===== config.mk =====
export PLATFORM = ihp-sg13g2
export DESIGN_NAME = booth4_mult_pipe
export DESIGN_NICKNAME = d
export VERILOG_FILES = /design/src/rtl/mult_pkg.sv /design/src/rtl/booth4_pp_gen.sv /design/src/rtl/booth4_mult_pipe.sv
export SDC_FILE = /design/constraint.sdc
export NUM_CORES = 1
export LEC_CHECK = 0
export ABC_CLOCK_PERIOD_IN_PS = 12900
export BUFFER_PORTS_ARGS = -buffer_cell sg13g2_buf_4
export CORE_MARGIN = 20
export CORE_UTILIZATION = 65
export CTS_BUF_LIST = sg13g2_buf_16
export DETAILED_ROUTE_END_ITERATION = 8
export HOLD_SLACK_MARGIN = 0.05
export PLACE_DENSITY_LB_ADDON = 0.12
export SETUP_SLACK_MARGIN = 0.15
export SKIP_LAST_GASP = 1
export SYNTH_ARGS = -nofsm -noshare
export SYNTH_HDL_FRONTEND = slang
export SYNTH_SLANG_ARGS = --single-unit

===== constraint.sdc =====
create_clock -name sys_clk -period 12.9 [get_ports sys_clk]
set_input_delay 2.58 -clock sys_clk [delete_from_list [all_inputs] [get_ports sys_clk]]
set_output_delay 2.58 -clock sys_clk [all_outputs]
set_load 0.005 [all_outputs]

===== src/rtl/mult_pkg.sv =====
// Shared constants and helpers for the radix-4 Booth multiplier pipeline.
//   EXT_BITS : extra operand bits so signed and unsigned operands share one datapath
//   STAGES   : number of register stages (partial products, sum/carry, final sum)
//   ext_w()  : extended operand width (WIDTH+2)
//   n_pp()   : number of radix-4 Booth partial products
package mult_pkg;
  localparam int EXT_BITS = 2;
  localparam int STAGES   = 3;

  function automatic int ext_w(input int w);
    return w + EXT_BITS;
  endfunction

  function automatic int n_pp(input int w);
    return (w + EXT_BITS) / 2;
  endfunction
endpackage


===== src/rtl/booth4_pp_gen.sv =====
// Radix-4 Booth partial-product generator.
//   a, b : multiplicand / multiplier (WIDTH bits)
//   sgn  : 1 = two's-complement operands, 0 = unsigned
//   pp   : NPP partial products, WIDTH+3 bits each, MSB inverted
// Inverting the MSB turns each signed partial product p into p + 2^(PPW-1),
// an unsigned value; the parent adds one constant row that cancels all the
// 2^(PPW-1) offsets, so no sign extension is needed in the tree.
module booth4_pp_gen
  import mult_pkg::*;
#(
  parameter  int WIDTH = 16,
  localparam int NPP   = n_pp(WIDTH),
  localparam int PPW   = ext_w(WIDTH) + 1
) (
  input  logic [WIDTH-1:0]          a,
  input  logic [WIDTH-1:0]          b,
  input  logic                      sgn,
  output logic [NPP-1:0][PPW-1:0]   pp
);
  localparam int E = ext_w(WIDTH);

  logic [E-1:0]   a_ext, b_ext;
  logic [E:0]     b_pad;
  logic [PPW-1:0] a_one, a_two;

  // Extending both operands to E bits lets one signed Booth recoding
  // cover the unsigned case too (top digits then see zeros).
  assign a_ext = {{EXT_BITS{sgn & a[WIDTH-1]}}, a};
  assign b_ext = {{EXT_BITS{sgn & b[WIDTH-1]}}, b};
  assign b_pad = {b_ext, 1'b0};
  assign a_one = {a_ext[E-1], a_ext};
  assign a_two = {a_ext, 1'b0};

  for (genvar i = 0; i < NPP; i++) begin : g_pp
    logic [2:0]     dig;
    logic           neg, one, two;
    logic [PPW-1:0] mag, val;

    assign dig = b_pad[2*i+2 -: 3];
    assign neg = dig[2];
    assign one = dig[1] ^ dig[0];
    assign two = (dig == 3'b011) | (dig == 3'b100);
    assign mag = two ? a_two : (one ? a_one : '0);
    assign val = neg ? -mag : mag;
    assign pp[i] = {~val[PPW-1], val[PPW-2:0]};
  end
endmodule


===== src/rtl/booth4_mult_pipe.sv =====
// Three-stage pipelined radix-4 Booth multiplier with valid/ready handshake.
//   sys_clk, sys_rst          : clock, async active-high reset
//   in_valid/in_ready         : operand handshake; in_signed, A_NUM, B_NUM, in_tag
//   out_valid/out_ready       : result handshake; C_NUM (2*WIDTH), out_tag
// S1: Booth partial products, S2: Wallace sum/carry, S3: final sum.
// Each stage advances when empty or when the next stage advances, so
// bubbles are always filled and a stalled result stays on C_NUM.
module booth4_mult_pipe
  import mult_pkg::*;
#(
  parameter int WIDTH = 16,
  parameter int TAG_W = 4
) (
  input  logic                 sys_clk,
  input  logic                 sys_rst,
  input  logic                 in_valid,
  output logic                 in_ready,
  input  logic                 in_signed,
  input  logic [WIDTH-1:0]     A_NUM,
  input  logic [WIDTH-1:0]     B_NUM,
  input  logic [TAG_W-1:0]     in_tag,
  output logic                 out_valid,
  input  logic                 out_ready,
  output logic [2*WIDTH-1:0]   C_NUM,
  output logic [TAG_W-1:0]     out_tag
);
  localparam int NPP  = n_pp(WIDTH);
  localparam int PPW  = ext_w(WIDTH) + 1;
  localparam int PW   = 2 * WIDTH;
  localparam int NROW = NPP + 1;   // partial products plus correction row

  // Rows left after lv levels of 3:2 compression.
  function automatic int rows_after(input int r, input int lv);
    int n = r;
    for (int i = 0; i < lv; i++) n = 2 * (n / 3) + n % 3;
    return n;
  endfunction

  function automatic int csa_levels(input int r);
    int n = r;
    int l = 0;
    while (n > 2) begin
      n = 2 * (n / 3) + n % 3;
      l++;
    end
    return l;
  endfunction

  // Cancels the 2^(PPW-1) offset introduced by each inverted-MSB row.
  function automatic logic [PW-1:0] corr_row();
    logic [PW-1:0] k = '0;
    for (int i = 0; i < NPP; i++)
      if (PPW - 1 + 2 * i < PW) k = k - (PW'(1) << (PPW - 1 + 2 * i));
    return k;
  endfunction

  localparam int            NLVL = csa_levels(NROW);
  localparam logic [PW-1:0] CORR = corr_row();

  logic [NPP-1:0][PPW-1:0] pp, s1_pp;
  logic [STAGES:1]         vld;
  logic [TAG_W-1:0]        s1_tag, s2_tag;
  logic [PW-1:0]           s2_sum, s2_cry;
  logic                    adv1, adv2, adv3;
  logic [PW-1:0]           tree [NLVL+1][NROW];

  booth4_pp_gen #(.WIDTH(WIDTH)) u_pp (
    .a   (A_NUM),
    .b   (B_NUM),
    .sgn (in_signed),
    .pp  (pp)
  );

  assign adv3      = ~vld[3] | out_ready;
  assign adv2      = ~vld[2] | adv3;
  assign adv1      = ~vld[1] | adv2;
  assign in_ready  = adv1 & ~sys_rst;
  assign out_valid = vld[3];

  // Wallace tree: level 0 is the aligned partial products plus correction;
  // each later level compresses groups of three rows into sum/carry and
  // passes the leftover rows through. Unused row slots are tied to zero.
  for (genvar lv = 0; lv <= NLVL; lv++) begin : g_lvl
    if (lv == 0) begin : g_in
      for (genvar r = 0; r < NPP; r++) begin : g_row
        assign tree[0][r] = {{(PW-PPW){1'b0}}, s1_pp[r]} << (2 * r);
      end
      assign tree[0][NPP] = CORR;
    end else begin : g_csa
      localparam int RP = rows_after(NROW, lv - 1);
      localparam int R  = rows_after(NROW, lv);
      for (genvar g = 0; g < RP / 3; g++) begin : g_fa
        logic [PW-1:0] x, y, z;
        assign x = tree[lv-1][3*g];
        assign y = tree[lv-1][3*g+1];
        assign z = tree[lv-1][3*g+2];
        assign tree[lv][2*g]   = x ^ y ^ z;
        assign tree[lv][2*g+1] = ((x & y) | (x & z) | (y & z)) << 1;
      end
      for (genvar r = 0; r < RP % 3; r++) begin : g_pass
        assign tree[lv][2*(RP/3)+r] = tree[lv-1][3*(RP/3)+r];
      end
      for (genvar r = R; r < NROW; r++) begin : g_zero
        assign tree[lv][r] = '0;
      end
    end
  end

  always_ff @(posedge sys_clk or posedge sys_rst) begin
    if (sys_rst) begin
      vld     <= '0;
      s1_pp   <= '0;
      s1_tag  <= '0;
      s2_sum  <= '0;
      s2_cry  <= '0;
      s2_tag  <= '0;
      C_NUM   <= '0;
      out_tag <= '0;
    end else begin
      // Data only loads with a valid operation so C_NUM keeps the last result.
      if (adv1) begin
        vld[1] <= in_valid;
        if (in_valid) begin
          s1_pp  <= pp;
          s1_tag <= in_tag;
        end
      end
      if (adv2) begin
        vld[2] <= vld[1];
        if (vld[1]) begin
          s2_sum <= tree[NLVL][0];
          s2_cry <= tree[NLVL][1];
          s2_tag <= s1_tag;
        end
      end
      if (adv3) begin
        vld[3] <= vld[2];
        if (vld[2]) begin
          C_NUM   <= s2_sum + s2_cry;
          out_tag <= s2_tag;
        end
      end
    end
  end
endmodule


==> results of run 1 <==
==> cell usage in the layout (no fill, tap or decap), types with 73 or more instances in the layout <==
cell type	count
buf_1	279
a21oi_1	167
xnor2_1	348
a22oi_1	135
nor2_1	192
a21o_1	114
dfrbpq_1	271
inv_1	95
buf_4	78
o21ai_1	325
xor2_1	73
nand2_1	353
==> routing by layer <==
layer	routed length (um)	global-route usage	vias to the layer above
Metal5	48	0	-
Metal4	3930	0.00416	5
Metal3	37700	0.207	665
Metal2	37200	0.280	9129
Metal1	-	-	10100
==> state kept, by name, summed over array words and instances, names as in the netlist <==
name	count
C_NUM	32
g_lvl.g_csa.g_fa.x	57
g_lvl.g_csa.g_fa.y	56
g_lvl.g_csa.g_fa.z	54
out_tag	4
s1_tag	4
s2_cry	25
s2_sum	32
s2_tag	4
vld	3
==> cell type report <==
class                   instances  share of cell area
clock inverters                 1            0.000129
flip-flops and latches        271               0.314
multi-input cells            2187               0.546
clock buffers                  49              0.0525
repair buffers                357              0.0746
inverters                      99              0.0129
==> power by group through the flow <==
stage | Sequential, mW | Combinational, mW | Clock [mW]
after global placement | 1.60 | 1.73 | 0
after floorplan | 1.54 | 1.53 | 0
after global routing | 1.63 | 2.00 | 0.849
after CTS | 1.60 | 1.81 | 0.818
after detailed placement | 1.61 | 1.79 | 0
final | 1.60 | 1.82 | 0.816
==> final timing paths <==
check | to | slack, ns | cells past startpoint
max in group asynchronous | g_lvl[1].g_csa.g_fa[0].x[8] | 8.49 | 9
min reg2reg | s2_sum[5] | 0.28 | 2
max | in_ready | 7.26 | 5
max reg2reg | C_NUM[31] | 10.31 | 13
min in group asynchronous | C_NUM[4] | 2.65 | 2
min | s2_sum[5] | 0.28 | 2
==> kinds of logic after synthesis <==
| kind of cell | synth area share |
|---|---|
| DFF | 0.331 |
| and+or+nand+nor | 0.185 |
| AOI/OAI and AO/OA | 0.207 |
| buffers and inverters | 0.0927 |
| xor gates and xnor gates | 0.152 |
| muxes | 0.0326 |
==> cells in the mapped netlist (2+ instances only) <==
cell type and number:
a21o_1 114, a21oi_1 167, a221oi_1 63, a22oi_1 135, and2_1 43, and3_1 12
and4_1 5, buf_1 295, buf_2 38, buf_4 26, buf_8 13, dfrbpq_1 271
inv_1 94, inv_2 5, mux2_1 72, nand2_1 353, nand2_2 2, nand2b_1 36
nand3_1 41, nand3b_1 30, nand4_1 21, nor2_1 192, nor2_2 7, nor2b_1 38
nor3_1 42, nor3_2 6, nor4_1 6, o21ai_1 325, or2_1 46, or3_1 7
xnor2_1 348, xor2_1 73
==> worst register-to-register path: stages (launching register included) <==
cell      delay (ns)
dfrbpq_1        0.23
nand2_2         0.08
a21oi_1         0.09
nor2_1          0.08
a221oi_1        0.30
nor4_1          0.13
nor4_2          0.29
a21oi_1         0.19
a221oi_1        0.25
a221oi_1        0.24
a221oi_1        0.24
or2_1           0.14
a21oi_1         0.04
or4_1           0.18
==> flow_summary.json, run 1 <==
{
  "stdcell_area_sq_um": 42300,
  "syn_area_sq_um": 40100,
  "worstPathArrival_ns": 3.06,
  "rows": 65,
  "skew_ns": 0.0130,
  "synth_top_area_frac": 0.331,
  "dr.pass1.iters": 5,
  "netlist_instances": 2929,
  "combPwrFrac": 0.429,
  "fin_util": 0.694,
  "crit_top_cell": "buf_4",
  "port_buffers": 78,
  "cp-startpoint": "out_ready",
  "hold_path_startpoint": "s2_sum[5]",
  "pwr-share-clk": 0.193,
  "grt_setup_unrepaired": "no",
  "p_int_mw": 2.84,
  "crit_path_top_delay_cell": "nand3_1",
  "p_sw_frac": 0.328,
  "synth.avg_cell_area_sq_um": 13.7,
  "ys_seq_area_frac": 0.331,
  "cts.sinks": 271,
  "drv_slew": 0,
  "grt_usage": 0.121,
  "hold_violations": 0,
  "synth.area.top_cells": "dfrbpq_1, xnor2_1, o21ai_1",
  "fp.dieH_um": 288,
  "ys_ff_latch": 271,
  "dp.cells": 2914,
  "yosysUniqueCellTypes": 35,
  "antenna_found_initial": 0,
  "pwr_density_cell_nw_per_um2": 100,
  "r2r_start": "s2_cry[11]",
  "clk_pin_slew_ns": 0.02,
  "grt_pass1_vias": 19300,
  "dieArea_sq_um": 83200,
  "drv_fanout": 0,
  "worst_slack_ns": 7.26,
  "wl_per_cell_um": 26.6,
  "critPathMaxStageDelay_ns": 0.14,
  "ff_latch_area_sq_um": 13300,
  "multiInputGateArea_sq_um": 23100,
  "globalplace.congestion": 0.536,
  "routed_wl_um": 78900,
  "cp_top_family": "simple AND/OR/NAND/NOR gates",
  "fin_crit_sh": 0.437,
  "cp_max_fo": 3,
  "tritoncts": "done",
  "final_nets": 3000,
  "cts_setup_buffers": 0,
  "drt_iter0_markers": 1321,
  "path_class": "input pin to output pin",
  "p_leak_nw": 1430,
  "grt_pass1_wl_um": 124000,
  "yosysTopAreaCell": "dfrbpq_1",
  "drc": 0,
  "crit_chain": "buf_4 > nor2b_1 > nand3_1 > and2_1 > buf_4",
  "clkLatencyLatePin_ns": 0.27,
  "tap_cells": 0,
  "cts_hold_buffers": 0,
  "syn_nets": 2970,
  "crit_buf_inv": 2,
  "seqPwrFrac": 0.379,
  "cts-root-buf": "buf_16",
  "required_ns": 10.32,
  "setup_viol": 0,
  "finalSetupTns_ns": 0,
  "synth-main-ff-cell": "dfrbpq_1",
  "layout-drive-gt1-share": 0.0503,
  "coreArea_sq_um": 61000,
  "place_area_sq_um": 40100,
  "final_cells": 2964,
  "switching_power_mw": 1.39,
  "cp-end-kind": "output pin",
  "grt_max_degree": 9,
  "area_growth_pct": 5.52,
  "status": "completed",
  "clock_path_buffers": 3,
  "tightest_slew_ns": 0.467,
  "hpwl_um": 63700,
  "num_vias": 19900,
  "min_path_type": "flop to flop",
  "diodes": 0,
  "relSlewSlack": 0.814,
  "fillers": 2943,
  "fmax_mhz": 177,
  "vias_per_cell": 6.71,
  "cts_buffers": 43,
  "ctsHtreeMaxLevel": 3,
  "grt_overflow_total": 0,
  "drv_cap": 0,
  "io_pins": 79,
  "postCtsResizedCells": 0,
  "die_w_um": 288,
  "power_mw": 4.23,
  "period_needed_ns": 5.64,
  "ant_nets": 0,
  "ir_drop_v": 0.00141,
  "initial_core_util": 0.658,
  "whs_ns": 0.279,
  "ys_warn_count": 1,
  "worstSetupStartpointType": "input pin",
  "place_ws_ns": 7.27
}
No activity file was read; power rests on OpenSTA's default activity.
==> inputs of run 2 (changes only) <==
--- a/config.mk
+++ b/config.mk
@@ -5,10 +5,10 @@
 export SDC_FILE = /design/constraint.sdc
 export NUM_CORES = 1
 export LEC_CHECK = 0
-export ABC_CLOCK_PERIOD_IN_PS = 12900
+export ABC_CLOCK_PERIOD_IN_PS = 5000
 export BUFFER_PORTS_ARGS = -buffer_cell sg13g2_buf_4
 export CORE_MARGIN = 20
-export CORE_UTILIZATION = 65
+export CORE_UTILIZATION = 58
 export CTS_BUF_LIST = sg13g2_buf_16
 export DETAILED_ROUTE_END_ITERATION = 8
 export HOLD_SLACK_MARGIN = 0.05
==> constraint.sdc (replaced) <==
create_clock -name sys_clk -period 5 [get_ports sys_clk]
set_input_delay 1 -clock sys_clk [delete_from_list [all_inputs] [get_ports sys_clk]]
set_output_delay 1 -clock sys_clk [all_outputs]
set_load 0.005 [all_outputs]
==> run 2 against run 1 <==
Utilization decreased by 6.7 points. Cell area about the same. Combinational power increased to 2.6 times the previous value. Worst hold slack improved by 0.0023 ns. Clock-buffer cell count unchanged. Via count decreased by 1.6%. Register-to-register slack got worse by 7.9 ns. Global-route usage decreased by 1.1 points. Sequential cell count unchanged. Critical path type is now input pin to flop.
==> flow_summary.json, run 2 (synthesis gave the netlist of run 1 again) <==
{
  "status": "completed",
  "required_ns": 5.14,
  "diodes": 0,
  "cts_buffers": 43,
  "tap_cells": 0,
  "tightest_slew_ns": 0.539,
  "dr.pass1.iters": 6,
  "tritoncts": "done",
  "fp.dieH_um": 303,
  "drv_slew": 0,
  "grtUsagemetal4": 0.00383,
  "ctsHtreeMaxLevel": 3,
  "layout-drive-gt1-share": 0.0512,
  "final_common_cell": "nand2_1",
  "grt-busiest-layer": "Metal2",
  "drt_iter0_markers": 1177,
  "rows": 68,
  "gr-usage-metal3": 0.199,
  "cts-root-buf": "buf_16",
  "io_pins": 79,
  "coreArea_sq_um": 67500,
  "drv_cap": 0,
  "drv_fanout": 0,
  "port_buffers": 78,
  "clkLatencyLatePin_ns": 0.27,
  "cp-end-kind": "flop",
  "grt_max_degree": 9,
  "grt_usage": 0.110,
  "globalplace.congestion": 0.519,
  "worstPathArrival_ns": 3.57,
  "routed_wl_um": 79800,
  "gr-usage-metal2": 0.242,
  "hpwl_um": 65400,
  "setup_viol": 0,
  "cp_max_fo": 8,
  "final_nets": 3002,
  "path_class": "input pin to flop",
  "antenna_found_initial": 0,
  "clock_path_buffers": 3,
  "skew_ns": 0.0101,
  "grt_pass1_wl_um": 124000,
  "ant_nets": 0,
  "die_w_um": 303,
  "period_needed_ns": 3.43,
  "vias_per_cell": 6.60,
  "area_growth_pct": 5.57,
  "initial_core_util": 0.595,
  "cts.sinks": 271,
  "cts_hold_buffers": 0,
  "finalSetupTns_ns": 0,
  "min_path_type": "flop to flop",
  "hold_violations": 0,
  "relSlewSlack": 0.785,
  "cts_setup_buffers": 0,
  "ir_drop_v": 0.00613,
  "grt_setup_unrepaired": "no",
  "postCtsResizedCells": 0,
  "num_vias": 19600,
  "grt_overflow_total": 0,
  "dieArea_sq_um": 91800,
  "p_leak_nw": 1820,
  "grt_pass1_vias": 19200,
  "fin_util": 0.628,
  "pwr_density_cell_nw_per_um2": 258,
  "worstSetupStartpointType": "input pin",
  "fmax_mhz": 292,
  "fin_crit_sh": 0.686,
  "clk_pin_slew_ns": 0.02,
  "largest_register_ff_count": 57,
  "wl_per_cell_um": 26.9,
  "drc": 0,
  "mostFrequentLayoutCells": "nand2_1, xnor2_1, o21ai_1, buf_1, dfrbpq_1"
}
==> run 2: cell types whose count changed in the layout (fill, tap and decap cells not counted), sizes merged <==
cell and change:
buf +2
==> run 2: path summary, 6_finish.rpt <==
check | start | end | slack, ns | depth (start not counted)
min in group asynchronous | sys_rst | C_NUM[22] | 1.00 | 2
min | g_lvl[1].g_csa.g_fa[2].y[28] | g_lvl[1].g_csa.g_fa[2].y[28] | 0.28 | 2
max | A_NUM[1] | g_lvl[1].g_csa.g_fa[2].y[31] | 1.57 | 17
min reg2reg | g_lvl[1].g_csa.g_fa[2].y[28] | g_lvl[1].g_csa.g_fa[2].y[28] | 0.28 | 2
max in group asynchronous | sys_rst | g_lvl[1].g_csa.g_fa[1].x[9] | 2.54 | 8
max reg2reg | s2_cry[11] | C_NUM[31] | 2.37 | 13
==> run 2: metrics by stage <==
step	cell area [sq um]	hold WS [ns]	setup slack (ns)	std cells	total power [mW]
after floorplan	40100	0.262	0.727	2929	7.91
after global placement	40100	0.274	1.44	2916	8.68
after detailed placement	40100	0.276	1.38	2916	8.86
after CTS	42400	0.283	1.68	2966	11.0
after global routing	42400	0.296	1.40	2966	11.6
final	42400	0.281	1.57	2966	10.9
==> run 2: per-layer routing <==
metal / vias to the layer above / routed length [um] / share of wire
Metal1: 10100 / - / -
Metal5: - / 18 / 0.00023
Metal3: 493 / 39500 / 0.50
Metal4: 5 / 2940 / 0.037
Metal2: 8975 / 37300 / 0.47
==> run 2: power breakdown <==
group | switching (mW) | internal (mW)
registers | 0.363 | 3.77
clock network | 0.667 | 1.42
logic | 2.56 | 2.15
==> run 2: worst max-delay path, stage by stage <==
cell and delay, ns:
buf_4 0.08, buf_1 0.12, buf_1 0.16, nor2_2 0.19, buf_1 0.22, a22oi_1 0.12
a22oi_1 0.17, and4_1 0.24, nand4_1 0.18, nand3b_1 0.19, or2_1 0.16, or2_1 0.13
nand2b_2 0.12, o21ai_1 0.20, o21ai_1 0.10, a22oi_1 0.12, o21ai_1 0.07
==> run 2: area by class of cell <==
type / count / area [sq um]
clock buffer: 49 / 2220
clock inverter: 1 / 5.44
fill: 3555 / 25100
inverter: 99 / 550
multi-input combinational: 2187 / 23100
sequential: 271 / 13300
timing repair buffer: 359 / 3180
==> inputs of run 3 (changes only) <==
--- a/config.mk
+++ b/config.mk
@@ -5,10 +5,11 @@
 export SDC_FILE = /design/constraint.sdc
 export NUM_CORES = 1
 export LEC_CHECK = 0
-export ABC_CLOCK_PERIOD_IN_PS = 5000
+export ABC_AREA = 1
+export ABC_CLOCK_PERIOD_IN_PS = 3200
 export BUFFER_PORTS_ARGS = -buffer_cell sg13g2_buf_4
 export CORE_MARGIN = 20
-export CORE_UTILIZATION = 58
+export CORE_UTILIZATION = 63
 export CTS_BUF_LIST = sg13g2_buf_16
 export DETAILED_ROUTE_END_ITERATION = 8
 export HOLD_SLACK_MARGIN = 0.05
==> constraint.sdc (replaced) <==
create_clock -name sys_clk -period 3.2 [get_ports sys_clk]
set_input_delay 0.64 -clock sys_clk [delete_from_list [all_inputs] [get_ports sys_clk]]
set_output_delay 0.64 -clock sys_clk [all_outputs]
set_load 0.005 [all_outputs]
==> run 3 against run 2 <==
Clock power increased by 56%. Register-to-register slack got worse by 1.4 ns. Setup slack got worse by 1.0 ns. Critical path depth increased by 5. Cell area decreased by 9.7%. First-iteration DRC count decreased by 18%. Clock-buffer cell count unchanged. Sequential share of layout area increased by 3.4 points. Utilization increased by 7.9 points. Die area decreased by 18%. Area after synthesis decreased by 13%. Critical endpoint is now g_lvl[1].g_csa.g_fa[2].x[30].
==> flow_summary.json, run 3 <==
{
  "status": "completed",
  "layout-drive-gt1-share": 0.0907,
  "hpwl_um": 56600,
  "netlist_top_cells_count": "nand2_1, nor2_1, a21oi_1",
  "synth.avg_cell_area_sq_um": 13.3,
  "tritoncts": "done",
  "drv_cap": 0,
  "seqPwrFrac": 0.418,
  "cp_max_fo": 8,
  "cts-root-buf": "buf_16",
  "whs_ns": 0.293,
  "path_class": "input pin to flop",
  "ant_nets": 0,
  "final_common_cell": "nand2_1",
  "cts_setup_buffers": 0,
  "synth-simple-area-share": 0.232,
  "clock_path_buffers": 3,
  "dieArea_sq_um": 75700,
  "yosysMostFrequentCell": "nand2_1",
  "synth_comb_area_leader": "simple AND/OR/NAND/NOR gates",
  "place_area_sq_um": 36000,
  "worstSetupStartpointType": "input pin",
  "largest_register_ff_count": 57,
  "dr.pass1.iters": 5,
  "ir_drop_v": 0.0223,
  "final_cells": 2810,
  "fin_crit_sh": 0.831,
  "fp.dieH_um": 275,
  "die_w_um": 275,
  "yosysUniqueCellTypes": 34,
  "crit_top_cell": "nand3_1",
  "switching_power_mw": 4.52,
  "critPathMaxStageDelay_ns": 0.15,
  "ctsHtreeMaxLevel": 3,
  "cts.sinks": 271,
  "mostFrequentLayoutCells": "nand2_1, nor2_1, a21oi_1, inv_1, dfrbpq_1",
  "vias_per_cell": 6.15,
  "final_nets": 2846,
  "combPwrFrac": 0.363,
  "crit_chain": "buf_4 > inv_16 > buf_1 > nand3_1 > o21ai_1 > nand2_2 > o21ai_1 > nor2_2 > nand2_2 > nor2b_2 > nand3_1 > nand2b_2 > nor2b_2 > nand3_1 > nand2b_2 > nand2b_2 > nor2b_2 > nand3_1 > nand2b_1 > nand2b_1 > a21oi_2 > mux2_1",
  "stdcell_area_sq_um": 38300,
  "grt_overflow_total": 0,
  "finalSetupTns_ns": 0,
  "synth-xor-area-share": 0.104,
  "syn_area_sq_um": 34900,
  "synth-compound-area-share": 0.182,
  "power_mw": 14.9,
  "routed_wl_um": 69000,
  "min_path_type": "flop to flop",
  "cp-end-kind": "flop",
  "netlist_instances": 2615,
  "clk_pin_slew_ns": 0.02,
  "antenna_found_initial": 0,
  "period_needed_ns": 2.66,
  "required_ns": 3.34,
  "pwr-share-clk": 0.220,
  "synth_top_area_frac": 0.381,
  "synth.mux.area_fraction": 0.00833,
  "synth-main-ff-cell": "dfrbpq_1",
  "p_leak_nw": 1230,
  "grt_max_degree": 9,
  "wl_per_cell_um": 24.5,
  "io_pins": 79,
  "port_buffers": 78,
  "drt_iter0_markers": 971,
  "ys_warn_count": 1,
  "grt_pass1_vias": 16900,
  "num_vias": 17300,
  "dp.cells": 2760,
  "drv_slew": 0,
  "clkLatencyLatePin_ns": 0.26,
  "hold_violations": 0,
  "drc": 0,
  "grt_usage": 0.118,
  "cp_top_family": "simple AND/OR/NAND/NOR gates",
  "fmax_mhz": 376,
  "setup_viol": 0,
  "ys_seq_area_frac": 0.381,
  "pwr_density_cell_nw_per_um2": 388,
  "postCtsResizedCells": 0,
  "yosysTopAreaCell": "dfrbpq_1",
  "tightest_slew_ns": 0.404,
  "relSlewSlack": 0.839,
  "ys_ff_latch": 271,
  "syn_nets": 2656,
  "globalplace.congestion": 0.511,
  "crit_path_top_delay_cell": "nand2b_2",
  "p_sw_frac": 0.304,
  "cts_hold_buffers": 0,
  "area_growth_pct": 9.74,
  "skew_ns": 0.00788,
  "rows": 61,
  "worstPathArrival_ns": 2.80,
  "drv_fanout": 0,
  "coreArea_sq_um": 54100,
  "initial_core_util": 0.644,
  "synth.area.top_cells": "dfrbpq_1, a21oi_1, nand2_1",
  "cts_buffers": 43,
  "p_int_mw": 10.3,
  "grt_setup_unrepaired": "no",
  "crit_buf_inv": 3,
  "diodes": 0,
  "grt_pass1_wl_um": 109000,
  "tap_cells": 0
}
## run 3: area by class of cell
class | instances | area [sq um]
multi-input combinational | 1916 | 18300
timing repair buffer | 285 | 2670
clock buffer | 49 | 2220
clock inverter | 1 | 5.44
inverter | 288 | 1760
sequential | 271 | 13300
fill | 2620 | 15900
## run 3: routing by layer
metal / up-vias / GRT usage / routed length (um)
Metal1: 9034 / - / -
Metal2: 7721 / 0.265 / 32000
Metal3: 517 / 0.210 / 33800
Metal4: 17 / 0.00192 / 3120
Metal5: - / 0 / 104
## run 3: cells by family (layout without fill, tap and decap cells)
family | after synthesis | in the layout
compound gates | 651 | 651
xor+xnor | 249 | 249
buf+inv | 428 | 623
flops | 271 | 271
mux | 16 | 16
simple gates | 1000 | 1000
## run 3: worst reg2reg max path, delay by kind of cell (launching register included)
family	cells	stage delay, ns
DFF	1	0.21
AOI/OAI and AO/OA	1	0.17
and+or+nand+nor	24	1.70
## run 3: metrics by stage
step                 util  setup WS (ns)
floorplan               -          0.722
global placement    0.666          0.408
detailed placement  0.666          0.329
CTS                 0.707          0.630
global route        0.707          0.370
finish              0.707          0.539
## run 3: path summary, 6_finish.rpt
path                                                endpoint  slack (ns)      start  cells past startpoint
worst max-delay path            g_lvl[1].g_csa.g_fa[2].x[30]        0.54  B_NUM[13]                     22
worst min-delay path                                C_NUM[7]        0.29   C_NUM[7]                      2
worst max register to register                     C_NUM[31]        1.00  s2_sum[7]                     25
min in group asynchronous       g_lvl[1].g_csa.g_fa[0].z[21]        0.75    sys_rst                      3
worst min register to register                      C_NUM[7]        0.29   C_NUM[7]                      2
max in group asynchronous       g_lvl[1].g_csa.g_fa[2].z[26]        1.61    sys_rst                      6
## run 3: power by group through the flow
stage / clock, mW / combinational, mW / sequential, mW
6_report: 3.27 / 5.39 / 6.21
5_1_grt: 3.39 / 6.08 / 6.29
4_1_cts: 3.27 / 5.37 / 6.21
3_5_place_dp: 0 / 5.32 / 6.23
3_3_place_gp: 0 / 5.18 / 6.20
2_1_floorplan: 0 / 4.19 / 6.12
